===== src/rtl/getir_asamasi.sv =====
// Instruction-fetch stage: owns the PC, addresses the combinational
// instruction memory and loads the returned fields into the IF/ID register
// with a valid/ready handshake. Handles redirects and out-of-range fetches.
module getir_asamasi #(
    parameter logic [31:0] RESET_PC   = 32'h0000_0000,
    parameter int unsigned IMEM_WORDS = 16,
    parameter logic [31:0] NOP_INSTR  = 32'h0000_0013
) (
    input  logic        clk_i,
    input  logic        rst_i,
    output logic [31:0] adres_o,
    input  logic [6:0]  funct7_i,
    input  logic [4:0]  rs2_i,
    input  logic [4:0]  rs1_i,
    input  logic [2:0]  funct3_i,
    input  logic [4:0]  rd_i,
    input  logic [6:0]  opcode_i,
    input  logic        id_ready_i,
    input  logic        redirect_i,
    input  logic [31:0] redirect_pc_i,
    output logic        id_valid_o,
    output logic [31:0] id_instr_o,
    output logic [31:0] id_pc_o,
    output logic        fault_o,
    output logic [31:0] fetch_count_o
);

    // First byte address past the end of instruction memory.
    localparam logic [31:0] IMEM_BYTES = 32'(IMEM_WORDS * 4);

    logic [31:0] pc_q,    pc_d;
    logic        valid_q, valid_d;
    logic [31:0] instr_q, instr_d;
    logic [31:0] id_pc_q, id_pc_d;
    logic        fault_q, fault_d;
    logic [31:0] count_q, count_d;

    logic        in_range;
    logic        load;
    logic [31:0] mem_instr;
    logic [31:0] redirect_target;

    assign in_range        = (pc_q < IMEM_BYTES);
    assign load            = !redirect_i && in_range && !fault_q && (!valid_q || id_ready_i);
    assign mem_instr       = {funct7_i, rs2_i, rs1_i, funct3_i, rd_i, opcode_i};
    // Masking keeps the whole input in use while forcing word alignment.
    assign redirect_target = redirect_pc_i & ~32'h0000_0003;

    // Next-state selection: redirect beats load, load beats consume/hold.
    always_comb begin
        // NOTE: every variable gets its hold value first, so no path can leave
        // one unassigned and infer a latch.
        pc_d    = pc_q;
        valid_d = valid_q;
        instr_d = instr_q;
        id_pc_d = id_pc_q;
        fault_d = fault_q;
        count_d = count_q;

        if (redirect_i) begin
            pc_d    = redirect_target;
            valid_d = 1'b0;
            instr_d = NOP_INSTR;
            fault_d = 1'b0;
        end else begin
            if (!in_range && !fault_q) begin
                fault_d = 1'b1;
            end
            if (load) begin
                instr_d = mem_instr;
                id_pc_d = pc_q;
                valid_d = 1'b1;
                pc_d    = pc_q + 32'd4;
                count_d = count_q + 32'd1;
            end else if (valid_q && id_ready_i) begin
                // Decode took the entry and nothing replaces it: leave a bubble.
                valid_d = 1'b0;
                instr_d = NOP_INSTR;
            end
        end
    end

    // State register with asynchronous active-high reset.
    always_ff @(posedge clk_i or posedge rst_i) begin
        if (rst_i) begin
            // NOTE: non-blocking assignments so every register samples the
            // pre-edge values, independent of statement order.
            pc_q    <= RESET_PC;
            valid_q <= 1'b0;
            instr_q <= NOP_INSTR;
            id_pc_q <= 32'h0000_0000;
            fault_q <= 1'b0;
            count_q <= 32'h0000_0000;
        end else begin
            pc_q    <= pc_d;
            valid_q <= valid_d;
            instr_q <= instr_d;
            id_pc_q <= id_pc_d;
            fault_q <= fault_d;
            count_q <= count_d;
        end
    end

    assign adres_o       = pc_q;
    assign id_valid_o    = valid_q;
    assign id_instr_o    = instr_q;
    assign id_pc_o       = id_pc_q;
    assign fault_o       = fault_q;
    assign fetch_count_o = count_q;

endmodule


===== config.mk =====
export PLATFORM = ihp-sg13g2
export DESIGN_NAME = getir_asamasi
export DESIGN_NICKNAME = d
export VERILOG_FILES = /design/src/rtl/getir_asamasi.sv
export SDC_FILE = /design/constraint.sdc
export NUM_CORES = 1
export LEC_CHECK = 0
export BUFFER_PORTS_ARGS = -buffer_cell sg13g2_buf_4
export CAP_MARGIN = 20
export CORE_MARGIN = 22
export CORE_UTILIZATION = 49
export CTS_BUF_LIST = sg13g2_buf_4 sg13g2_buf_8 sg13g2_buf_16
export CTS_CLUSTER_SIZE = 5
export DETAILED_ROUTE_END_ITERATION = 10
export MAX_ROUTING_LAYER = Metal4
export PLACE_DENSITY = 0.91
export SLEW_MARGIN = 20
export SYNTH_ARGS = -nofsm -noshare
export SYNTH_HDL_FRONTEND = slang
export SYNTH_SLANG_ARGS = --single-unit

===== constraint.sdc =====
create_clock -name clk_i -period 7.3 [get_ports clk_i]
set_clock_uncertainty 0.05 [all_clocks]
set_input_delay 0.73 -clock clk_i [delete_from_list [all_inputs] [get_ports clk_i]]
set_output_delay 0.73 -clock clk_i [all_outputs]
set_load 0.005 [all_outputs]

# Word-level counts from Yosys, hierarchy flattened
# Index checks and enable logic that the tools add are counted.
[totals]
wordCells = 34
ff_bits = 130
output_inout_bits = 130
input_bits = 68
[op_classes]
reduce_logical = 14
add_sub_neg = 2
n_mux = 10
order_cmp = 1
n_bitwise = 1
[ops]
columns = ["cell", "n"]
rows = [
  ["$mux 32", 5],
  ["$add 32x1->32 const B", 1],
  ["$add 32x3->32 const B", 1],
  ["$lt 32x7->1 const B", 1],
  ["$logic_and 1x1->1", 5],
  ["$mux 1", 5],
  ["$logic_not 1->1", 4],
  ["$reduce_bool 2->1", 2],
  ["$reduce_bool 3->1", 1],
  ["$reduce_and 2->1", 1],
  ["$logic_or 1x1->1", 1],
  ["$not 1->1", 1],
]

# Depth between registers and ports, before layout
# Gate-level depths: netlist (run 1).
[logic_depth]
depth_word = 6
depth_mapped = 8
depth_no_buf = 5

# Worst setup path before layout (run 1)
# Ideal clock, no wire load.
[synth_path]
path_type = "input to register"
from = "in id_ready_i"
to = "reg count_q[23], in the netlist fetch_count_o[23]"
t_arrival_ps = 1431
cell_stages = 6
setup_time_ps = 124
path_slack_ps = 5695
required_time_ps = 7126
path_buffers = 2
path_cell_list = "nor2b_1 > or4_1 > buf_2 > buf_2 > nor4_1 > xor2_1"
[synth_between]
elab_chain_len = 3
[synth_rtl]
columns = ["item", "line_no", "source"]
rows = [
  ["start, declared", "18", "input logic id_ready_i,"],
  ["$logic_or 1x1->1", "44", "assign load = !redirect_i && in_range && !fault_q && (!valid_q || id_ready_i);"],
  ["$logic_and 1x1->1", "44", ""],
  ["$reduce_and 2->1 (no source line)", "--", ""],
  ["end signal, assigned", "100", "count_q <= count_d;"],
  ["end, declared", "36", "logic [31:0] count_q, count_d;"],
]
# Every way passes these cells.
# A chain may end at the register's enable or synchronous reset.

# Worst setup path after layout (run 1)
[layout_path]
from = "reg pc_q[10], in the netlist adres_o[10]"
to = "reg instr_q[14], in the netlist id_instr_o[14]"
[layout_between]
elab_chain_len = 6
word_cells_on_any_way = 7
classes_between = "order compare: 1; mux: 2; reduce/logical: 4"
[layout_rtl]
columns = ["item", "line_no", "source"]
rows = [
  ["start, declared", "31", "logic [31:0] pc_q, pc_d;"],
  ["start signal, assigned", "95", "pc_q <= pc_d;"],
  ["$lt 32x7->1 *", "43", "assign in_range = (pc_q < IMEM_BYTES);"],
  ["$logic_and 1x1->1 * (3 in a row)", "44", ""],
  ["$mux 32", "69", "if (load) begin"],
  ["$mux 32", "60", "if (redirect_i) begin"],
  ["end signal, assigned", "97", "instr_q <= instr_d;"],
  ["end, declared", "33", "logic [31:0] instr_q, instr_d;"],
]
# Every way passes the cells marked *; elsewhere a longest branch is shown, timed or not.

==> flow_metrics.env, run 1 <==
export IMPL_cts_made_buffers=49
export IMPL_synth_largest_area_cell="dfrbpq_1"
export IMPL_crit_path_frequent_cell="buf_1"
export IMPL_synth_cell_type_count=23
export IMPL_tns_ns=0
export IMPL_drv_fanout=1
export IMPL_critPathLaunchType="register"
export IMPL_layout_min_cycle_time_ns=2.44
export IMPL_cp_end_kind="register"
export IMPL_netlist_top_cells_area="dfrbpq_1 (66%), and2_1 (5.7%), mux2_1 (5.5%), a21o_1 (4.4%), xnor2_1 (3.9%)"
export IMPL_final_antenna_net_count=0
export IMPL_clock_path_buffers=3
export IMPL_crit_end="id_instr_o[14]$_DFFE_PP0P_"
export IMPL_drive_above_1_share_pct=35.7
export IMPL_max_freq_ghz=0.410
export IMPL_r2r_end="id_instr_o[14]$_DFFE_PP0P_"
export IMPL_crit_chain="nor4_1 > nand4_1 > nor4_2 > buf_1 > buf_1 > buf_1 > buf_1 > and2_1 > a21o_1"
export IMPL_syn_inst=415
export IMPL_fin_nets=746
export IMPL_yosysSeqAreaShare_pct=66.5
export IMPL_slew_violations=0
export IMPL_die_x_um=182
export IMPL_critPathKind="reg2reg"
export IMPL_core_rowCount=36
export IMPL_post_route_period_util_pct=33.4
export IMPL_violations="fanout limit"
export IMPL_critPathLaunch="adres_o[10]$_DFFE_PP0P_"
export IMPL_slew_headroom_pct=79.0
export IMPL_status="finished with violations"
export IMPL_clk_latency_ns=0.56
export IMPL_ys_ff_latch=126
export IMPL_hpwl_um=16900
export IMPL_die_h_um=182
export IMPL_path_max_fanout=8
export IMPL_grt_overflow_total=0
export IMPL_clk_pin_slew_ns=0.05
export IMPL_via_per_inst=5.69
export IMPL_finalWirelength_um=21900
export IMPL_wl_per_cell_um=32.2
export IMPL_antenna_found_initial=0
export IMPL_critPathArrivalTime_ns=2.82
export IMPL_initial_core_util_pct=49.7
export IMPL_cp_slowest_stage_delay_ns=0.45
export IMPL_rsz0062_at_grt="false"
export IMPL_required_ns=7.68
export IMPL_final_util_pct=71.8
export IMPL_grt_total_usage_pct=12.5
export IMPL_reg2reg_from="adres_o[10]$_DFFE_PP0P_"
export IMPL_cts_tree="done"
export IMPL_hold_buffers=0
export IMPL_crit_path_top_delay_cell="nand4_1"
export IMPL_hp_start="id_pc_o[22]$_DFFE_PP0P_"
export IMPL_synth_top_area_share_pct=66.5
export IMPL_cts_root_buf="buf_4"
export IMPL_hp_class="reg2reg"
export IMPL_grt_pass1_wl_um=33100
export IMPL_cts_htree_levels=5
export IMPL_setup_viol=0
export IMPL_maxCapViolations=0
export IMPL_synth_warnings=1
export IMPL_io_pins=198
export IMPL_grt_pass1_vias=4257
export IMPL_taps=0
export IMPL_drcViolationCount=0
export IMPL_design_core_area_um2=18700
export IMPL_drt_iter0_markers=220
export IMPL_r2r_cells=9
export IMPL_area_growth_pct=44.5
export IMPL_syn_area_um2=9290
export IMPL_reg2reg_slack_ns=4.86
export IMPL_antenna_cells=0
export IMPL_worstMarginPinSlew_ns=0.528
export IMPL_vias=3855
export IMPL_cts_resized=0
export IMPL_cts_setup_buffers=0
export IMPL_cts_sinks=126
export IMPL_powerDensity_nw_per_um2=132
export IMPL_finalPower_mw=1.77
export IMPL_hold_viol=0
export IMPL_globalplace_congestion=0.781
export IMPL_die_area_um2=33000
export IMPL_power_leakage_nw=470
export IMPL_firstDrtPassIters=4
export IMPL_io_buffers=191
export IMPL_grt_max_degree=17
export IMPL_syn_area_per_cell_um2=22.4
export IMPL_ir_drop_v=0.00145
==> power by group <==
part,total [mW],internal [mW],switching [mW]
Clock,0.722,0.495,0.227
Sequential,0.963,0.948,0.0143
Combinational,0.0816,0.0506,0.0309
==> cell families (layout without fill, tap and decap cells) <==
logic type,count (synthesis),count (layout),synth area share [%]
flip-flops,126,126,66.5
other,1,4,0.0781
AO/OA/AOI/OAI,40,40,5.16
buffers and inverters,41,301,2.95
XOR/XNOR,36,36,5.63
multiplexers,28,28,5.47
AND/OR/NAND/NOR,143,143,14.3
==> cell usage after synthesis <==
| library cell | n |
|---|---|
| o21ai_1 | 5 |
| and3_1 | 1 |
| xor2_1 | 11 |
| nand3_1 | 10 |
| nand2_1 | 15 |
| nand2b_1 | 1 |
| nor3_1 | 15 |
| or4_1 | 2 |
| mux2_1 | 28 |
| nor2b_1 | 1 |
| dfrbpq_1 | 126 |
| a21o_1 | 32 |
| and2_1 | 58 |
| nor4_1 | 13 |
| tielo | 1 |
| buf_1 | 20 |
| a21oi_1 | 3 |
| inv_1 | 17 |
| nand4_1 | 10 |
| buf_2 | 4 |
| nor4_2 | 2 |
| nor2_1 | 15 |
| xnor2_1 | 25 |
==> worst max-delay path: cells and delay by family (launching register included) <==
family,cells,cell delay [ns]
AND/OR/NAND/NOR,4,1.14
buffers and inverters,4,0.81
flip-flops,1,0.23
AO/OA/AOI/OAI,1,0.06
==> area by class of cell <==
| class | instances | area (µm²) |
|---|---|---|
| Clock buffer | 49 | 1200 |
| Inverter | 17 | 92.5 |
| Multi-Input combinational cell | 247 | 2830 |
| Tie cell | 4 | 29.0 |
| Fill cell | 715 | 5260 |
| Timing Repair Buffer | 233 | 3080 |
| Clock inverter | 2 | 10.9 |
| Sequential cell | 126 | 6170 |
==> worst min path at each step <==
stage / to / cells past startpoint / slack (ns)
2_1_floorplan: id_pc_o[10]$_DFFE_PP0P_ / 1 / 0.21
3_3_place_gp: id_pc_o[28]$_DFFE_PP0P_ / 1 / 0.22
3_5_place_dp: id_pc_o[12]$_DFFE_PP0P_ / 1 / 0.22
4_1_cts: id_pc_o[21]$_DFFE_PP0P_ / 1 / 0.23
5_1_grt: id_pc_o[21]$_DFFE_PP0P_ / 1 / 0.24
6_report: id_pc_o[22]$_DFFE_PP0P_ / 1 / 0.22
==> registers in the layout (all words and copies together) (netlist names) <==
register / flops
fetch_count_o: 32
id_instr_o: 32
adres_o: 30
id_pc_o: 30
fault_o: 1
id_valid_o: 1
==> metal layers <==
metal,vias to the layer above,wire [µm],track usage (%)
Metal1,2016,-,-
Metal2,1776,12200,23.7
Metal3,63,9270,13.5
Metal4,0,436,0.204
Metal5,-,0,-
==> per-stage QoR <==
stage               cells  setup slack, ns  hold slack [ns]  instance area (µm²)
CTS                   678             4.86            0.230                13400
global placement      627             5.03            0.217                12200
finish                678             4.86            0.224                13400
detailed placement    627             4.93            0.217                12200
floorplan             418             4.16            0.213                 9310
global route          678             4.63            0.236                13400
==> layout by cell type (no fill, tap or decap), drive strengths merged, types with 11 or more instances in the layout <==
| master | instances |
|---|---|
| a21o | 32 |
| dfrbpq | 126 |
| nor3 | 15 |
| nor4 | 15 |
| mux2 | 28 |
| and2 | 58 |
| xor2 | 11 |
| buf | 282 |
| nand2 | 15 |
| nor2 | 15 |
| inv | 19 |
| xnor2 | 25 |
Note: power is estimated with default switching activity, not from simulation.
==> run 2, diff against run 1 <==
--- a/config.mk
+++ b/config.mk
@@ -8,12 +8,12 @@
 export BUFFER_PORTS_ARGS = -buffer_cell sg13g2_buf_4
 export CAP_MARGIN = 20
 export CORE_MARGIN = 22
-export CORE_UTILIZATION = 49
+export CORE_UTILIZATION = 45
 export CTS_BUF_LIST = sg13g2_buf_4 sg13g2_buf_8 sg13g2_buf_16
 export CTS_CLUSTER_SIZE = 5
 export DETAILED_ROUTE_END_ITERATION = 10
 export MAX_ROUTING_LAYER = Metal4
-export PLACE_DENSITY = 0.91
+export PLACE_DENSITY = 0.88
 export SLEW_MARGIN = 20
 export SYNTH_ARGS = -nofsm -noshare
 export SYNTH_HDL_FRONTEND = slang
==> constraint.sdc (replaced) <==
create_clock -name clk_i -period 2.1 [get_ports clk_i]
set_clock_uncertainty 0.05 [all_clocks]
set_input_delay 0.21 -clock clk_i [delete_from_list [all_inputs] [get_ports clk_i]]
set_output_delay 0.21 -clock clk_i [all_outputs]
set_load 0.005 [all_outputs]
==> flow_metrics.env, run 2 (same netlist as run 1, synthesis figures left out) <==
export IMPL_status="finished with violations"
export IMPL_violations="fanout limit"
export IMPL_slew_violations=0
export IMPL_hold_viol=0
export IMPL_final_cell_mix="buf_4 (192), dfrbpq_1 (126), and2_1 (58)"
export IMPL_die_h_um=188
export IMPL_antenna_found_initial=0
export IMPL_rsz0062_at_grt="false"
export IMPL_io_buffers=191
export IMPL_clock_path_buffers=3
export IMPL_hpwl_um=17700
export IMPL_grt_pass1_wl_um=34900
export IMPL_firstDrtPassIters=4
export IMPL_top_usage_layer="Metal2"
export IMPL_use_metal3_pct=12.5
export IMPL_io_pins=198
export IMPL_critPathKind="reg2reg"
export IMPL_antenna_cells=0
export IMPL_clk_pin_slew_ns=0.02
export IMPL_crit_path_top_delay_cell="dfrbpq_1"
export IMPL_max_freq_ghz=0.572
export IMPL_critPathLaunchType="register"
export IMPL_dp_cells=639
export IMPL_path_max_fanout=7
export IMPL_worstHoldPathCells=2
export IMPL_required_ns=2.30
export IMPL_maxCapViolations=0
export IMPL_drive_above_1_share_pct=33.1
export IMPL_critPathArrivalTime_ns=1.95
export IMPL_drcViolationCount=0
export IMPL_cts_resized=0
export IMPL_worstMarginPinSlew_ns=0.540
export IMPL_die_x_um=188
export IMPL_grt_overflow_total=0
export IMPL_post_route_period_util_pct=83.2
export IMPL_fin_nets=814
export IMPL_grt_pass1_vias=4439
export IMPL_hp_class="in2reg"
export IMPL_grtUsagemetal4_pct=0.214
export IMPL_crit_path_frequent_cell="buf_1"
export IMPL_powerDensity_nw_per_um2=465
export IMPL_grt_total_usage_pct=12.3
export IMPL_cts_tree="done"
export IMPL_design_core_area_um2=20100
export IMPL_globalplace_congestion=0.757
export IMPL_area_growth_pct=58.7
export IMPL_power_leakage_nw=500
export IMPL_finalWirelength_um=23900
export IMPL_layout_commonest_cell="buf_4"
export IMPL_tns_ns=0
export IMPL_final_antenna_net_count=0
export IMPL_layout_min_cycle_time_ns=1.75
export IMPL_cp_slowest_stage_delay_ns=0.20
export IMPL_die_area_um2=35200
export IMPL_vias=4191
export IMPL_ir_drop_v=0.00521
export IMPL_core_rowCount=37
export IMPL_drv_fanout=1
export IMPL_path_depth=9
export IMPL_r2r_cells=9
export IMPL_taps=0
export IMPL_wl_per_cell_um=32.0
export IMPL_cts_made_buffers=49
export IMPL_cts_root_buf="buf_8"
export IMPL_nFillCells=771
export IMPL_initial_core_util_pct=46.3
export IMPL_cts_htree_levels=5
export IMPL_cp_num_buf_inv=4
export IMPL_instances_no_fill=746
export IMPL_grt_use_metal2_pct=24.0
export IMPL_slew_headroom_pct=78.4
export IMPL_drt_iter0_markers=193
export IMPL_crit_chain="nor4_1 > nand4_1 > buf_1 > nor4_2 > buf_4 > buf_1 > buf_1 > and2_1 > a21o_1"
export IMPL_via_per_inst=5.62
export IMPL_cts_sinks=126
export IMPL_setup_viol=0
export IMPL_cp_end_kind="register"
export IMPL_clk_latency_ns=0.36
export IMPL_critPathTopFamily="simple AND/OR/NAND/NOR gates"
export IMPL_grt_max_degree=17
[run 2: per-stage QoR]
step | area, µm² | hold slack (ns) | util [%] | power, mW | setup WS, ns
2_1_floorplan | 9310 | 0.213 | - | 3.46 | 0.528
3_3_place_gp | 12300 | 0.216 | 61.3 | 3.65 | 0.373
3_5_place_dp | 12300 | 0.218 | 61.3 | 3.66 | 0.341
4_1_cts | 14300 | 0.00141 | 71.4 | 6.83 | 0.333
5_1_grt | 14700 | 0.00345 | 73.4 | 7.02 | 0.204
6_report | 14700 | 0.0184 | 73.4 | 6.85 | 0.352
[run 2: cell type report]
cell class              instances  area, µm²  share of cell area, %
clock buffers                  49       1500                   10.2
clock inverters                 2       10.9                 0.0739
inverters                      17       94.3                  0.640
multi-input cells             247       2830                   19.2
flip-flops and latches        126       6170                   41.9
tie cells                       4       29.0                  0.197
repair buffers                301       4090                   27.8
[run 2: per-layer routing]
layer	share of wire [%]	wire length [µm]	up-vias
Metal3	38	9150	84
Metal2	58	13900	1950
Metal4	3.6	856	0
Metal5	0	0	-
Metal1	-	-	2157
[run 2: what timing repair did]
action | CTS | global route
setup buffers | 0 | 0
hold buffers | 31 | 25
hold endpoints to repair | 31 | 25
setup endpoints to repair | 0 | 0
[run 2: report_power, final]
part / internal (mW) / switching (mW) / total (mW)
clock: 2.25 / 0.876 / 3.13
sequential: 3.31 / 0.0504 / 3.36
combinational: 0.233 / 0.126 / 0.359
[run 2: worst paths after layout]
path / slack [ns] / start / end
worst max-delay path: 0.35 / adres_o[17]$_DFFE_PP0P_ / id_instr_o[19]$_DFFE_PP0P_
worst min-delay path: 0.02 / redirect_pc_i[8] / adres_o[8]$_DFFE_PP0P_
worst max register to register: 0.35 / adres_o[17]$_DFFE_PP0P_ / id_instr_o[19]$_DFFE_PP0P_
worst min register to register: 0.22 / id_pc_o[15]$_DFFE_PP0P_ / id_pc_o[15]$_DFFE_PP0P_
max in group asynchronous: 1.25 / rst_i / id_instr_o[26]$_DFFE_PP0P_
min in group asynchronous: 0.24 / rst_i / fetch_count_o[11]$_DFFE_PP0P_
[run 2: worst reg2reg max path, delay by kind of cell, from the launching register on]
kind / cells / stage delay, ns
buffers and inverters: 4 / 0.64
and+or+nand+nor: 4 / 0.67
DFF: 1 / 0.20
AOI/OAI and AO/OA: 1 / 0.06
==> run 3, diff against run 2 <==
--- a/config.mk
+++ b/config.mk
@@ -8,12 +8,12 @@
 export BUFFER_PORTS_ARGS = -buffer_cell sg13g2_buf_4
 export CAP_MARGIN = 20
 export CORE_MARGIN = 22
-export CORE_UTILIZATION = 45
+export CORE_UTILIZATION = 49
 export CTS_BUF_LIST = sg13g2_buf_4 sg13g2_buf_8 sg13g2_buf_16
 export CTS_CLUSTER_SIZE = 5
 export DETAILED_ROUTE_END_ITERATION = 10
 export MAX_ROUTING_LAYER = Metal4
-export PLACE_DENSITY = 0.88
+export PLACE_DENSITY = 0.91
 export SLEW_MARGIN = 20
 export SYNTH_ARGS = -nofsm -noshare
 export SYNTH_HDL_FRONTEND = slang
==> constraint.sdc (replaced) <==
create_clock -name clk_i -period 1.7 [get_ports clk_i]
set_clock_uncertainty 0.05 [all_clocks]
set_input_delay 0.17 -clock clk_i [delete_from_list [all_inputs] [get_ports clk_i]]
set_output_delay 0.17 -clock clk_i [all_outputs]
set_load 0.005 [all_outputs]
==> flow_metrics.env, run 3 (same netlist as run 1, synthesis figures left out) <==
export IMPL_cts_sinks=126
export IMPL_r2r_cells=8
export IMPL_globalplace_congestion=0.776
export IMPL_hpwl_um=17600
export IMPL_io_pins=198
export IMPL_fin_area_um2=15000
export IMPL_io_buffers=191
export IMPL_hold_slack_ns=0.0483
export IMPL_post_route_period_util_pct=101
export IMPL_grt_overflow_total=0
export IMPL_path_max_fanout=7
export IMPL_setup_slack_ns=-0.0160
export IMPL_maxCapViolations=0
export IMPL_status="finished with violations"
export IMPL_antenna_cells=0
export IMPL_cp_end_kind="register"
export IMPL_worstHoldPathCells=4
export IMPL_slew_violations=0
export IMPL_die_x_um=182
export IMPL_via_per_inst=6.09
export IMPL_drt_iter0_markers=369
export IMPL_post_place_ws_ns=-0.146
export IMPL_violations="fanout limit, setup timing"
export IMPL_tns_ns=-0.0474
export IMPL_whs_endpoint="id_instr_o[28]$_DFFE_PP0P_"
export IMPL_drive_above_1_share_pct=36.7
export IMPL_die_area_um2=33000
export IMPL_initial_core_util_pct=49.7
export IMPL_hp_class="in2reg"
export IMPL_layout_commonest_cell="buf_4"
export IMPL_hp_start="id_ready_i"
export IMPL_area_growth_pct=61.4
export IMPL_cts_root_buf="buf_4"
export IMPL_wl_per_cell_um=38.2
export IMPL_design_core_area_um2=18700
export IMPL_required_ns=2.07
export IMPL_final_cell_mix="buf_4 (228), dfrbpq_1 (115), dlygate4sd3_1 (65)"
export IMPL_cts_htree_levels=5
export IMPL_hold_viol=0
export IMPL_cts_made_buffers=49
export IMPL_grt_total_usage_pct=15.7
export IMPL_setup_viol=5
export IMPL_reg2reg_from="adres_o[6]$_DFFE_PP0P_"
export IMPL_vias=4742
export IMPL_grt_max_degree=17
export IMPL_grt_pass1_vias=4965
export IMPL_clock_path_buffers=3
export IMPL_worstMarginPinSlew_ns=0.328
export IMPL_final_util_pct=80.2
export IMPL_die_h_um=182
export IMPL_critPathLaunchType="register"
export IMPL_finalPower_mw=7.79
export IMPL_critPathKind="reg2reg"
export IMPL_critPathArrivalTime_ns=2.09
export IMPL_grt_pass1_wl_um=40900
export IMPL_reg2reg_slack_ns=-0.02
export IMPL_antenna_found_initial=0
export IMPL_r2r_end="fetch_count_o[30]$_DFFE_PP0P_"
export IMPL_clk_pin_slew_ns=0.04
export IMPL_core_rowCount=36
export IMPL_drcViolationCount=0
export IMPL_dpl_cell_area_um2=12400
export IMPL_final_antenna_net_count=0
export IMPL_clk_latency_ns=0.55
export IMPL_drv_fanout=1
export IMPL_finalWirelength_um=29800
export IMPL_layout_min_cycle_time_ns=1.72
export IMPL_dp_cells=643
export IMPL_firstDrtPassIters=4
export IMPL_ir_drop_v=0.0166
export IMPL_fin_nets=847
export IMPL_max_freq_ghz=0.583
export IMPL_slew_headroom_pct=86.9
export IMPL_powerDensity_nw_per_um2=520
export IMPL_power_leakage_nw=407
export IMPL_taps=0
export IMPL_cts_tree="done"
export IMPL_instances_no_fill=779
-- run 3: what timing repair did --
item	CTS	global route
endpoints found under the setup margin	19	91
hold buffers	65	0
setup buffers	8	15
hold endpoints to repair	68	0
pin swaps	4	10
resized for setup	3	33
-- run 3: layout make-up --
| cell class | instances | area, µm² |
|---|---|---|
| Clock buffer | 49 | 1200 |
| Clock inverter | 2 | 10.9 |
| Fill cell | 599 | 3690 |
| Inverter | 17 | 94.3 |
| Multi-Input combinational cell | 247 | 2960 |
| Sequential cell | 126 | 6190 |
| Tie cell | 4 | 29.0 |
| Timing Repair Buffer | 334 | 4500 |
-- run 3: critical path, cell delays in order (launching register included) --
cell      delay [ns]
dfrbpq_2        0.21
nor4_2          0.17
nand4_1         0.14
buf_2           0.14
buf_8           0.09
or4_2           0.31
buf_1           0.15
nor4_2          0.18
xor2_1          0.14
-- run 3: routing by layer --
metal | GRT usage, % | vias to the layer above | wire [µm]
Metal1 | - | 2220 | -
Metal2 | 29.8 | 2296 | 16200
Metal3 | 15.7 | 226 | 11300
Metal4 | 1.74 | 0 | 2230
Metal5 | - | - | 0
-- run 3: where the power goes --
group	internal, mW	switching (mW)	total [mW]
Sequential	4.08	0.0734	4.15
Clock	2.13	1.01	3.14
Combinational	0.305	0.192	0.497
-- run 3: how the worst max path moves through the flow --
stage	startpoint	endpoint	slack, ns	cells after the start
after floorplan	rst_i	adres_o[10]$_DFFE_PP0P_	0.17	1
after global placement	adres_o[17]$_DFFE_PP0P_	id_pc_o[5]$_DFFE_PP0P_	0.04	7
after detailed placement	adres_o[7]$_DFFE_PP0P_	id_instr_o[11]$_DFFE_PP0P_	-0.15	9
after CTS	adres_o[10]$_DFFE_PP0P_	fetch_count_o[23]$_DFFE_PP0P_	0.0004	7
after global routing	adres_o[14]$_DFFE_PP0P_	fetch_count_o[30]$_DFFE_PP0P_	-0.06	8
final	adres_o[6]$_DFFE_PP0P_	fetch_count_o[30]$_DFFE_PP0P_	-0.02	8
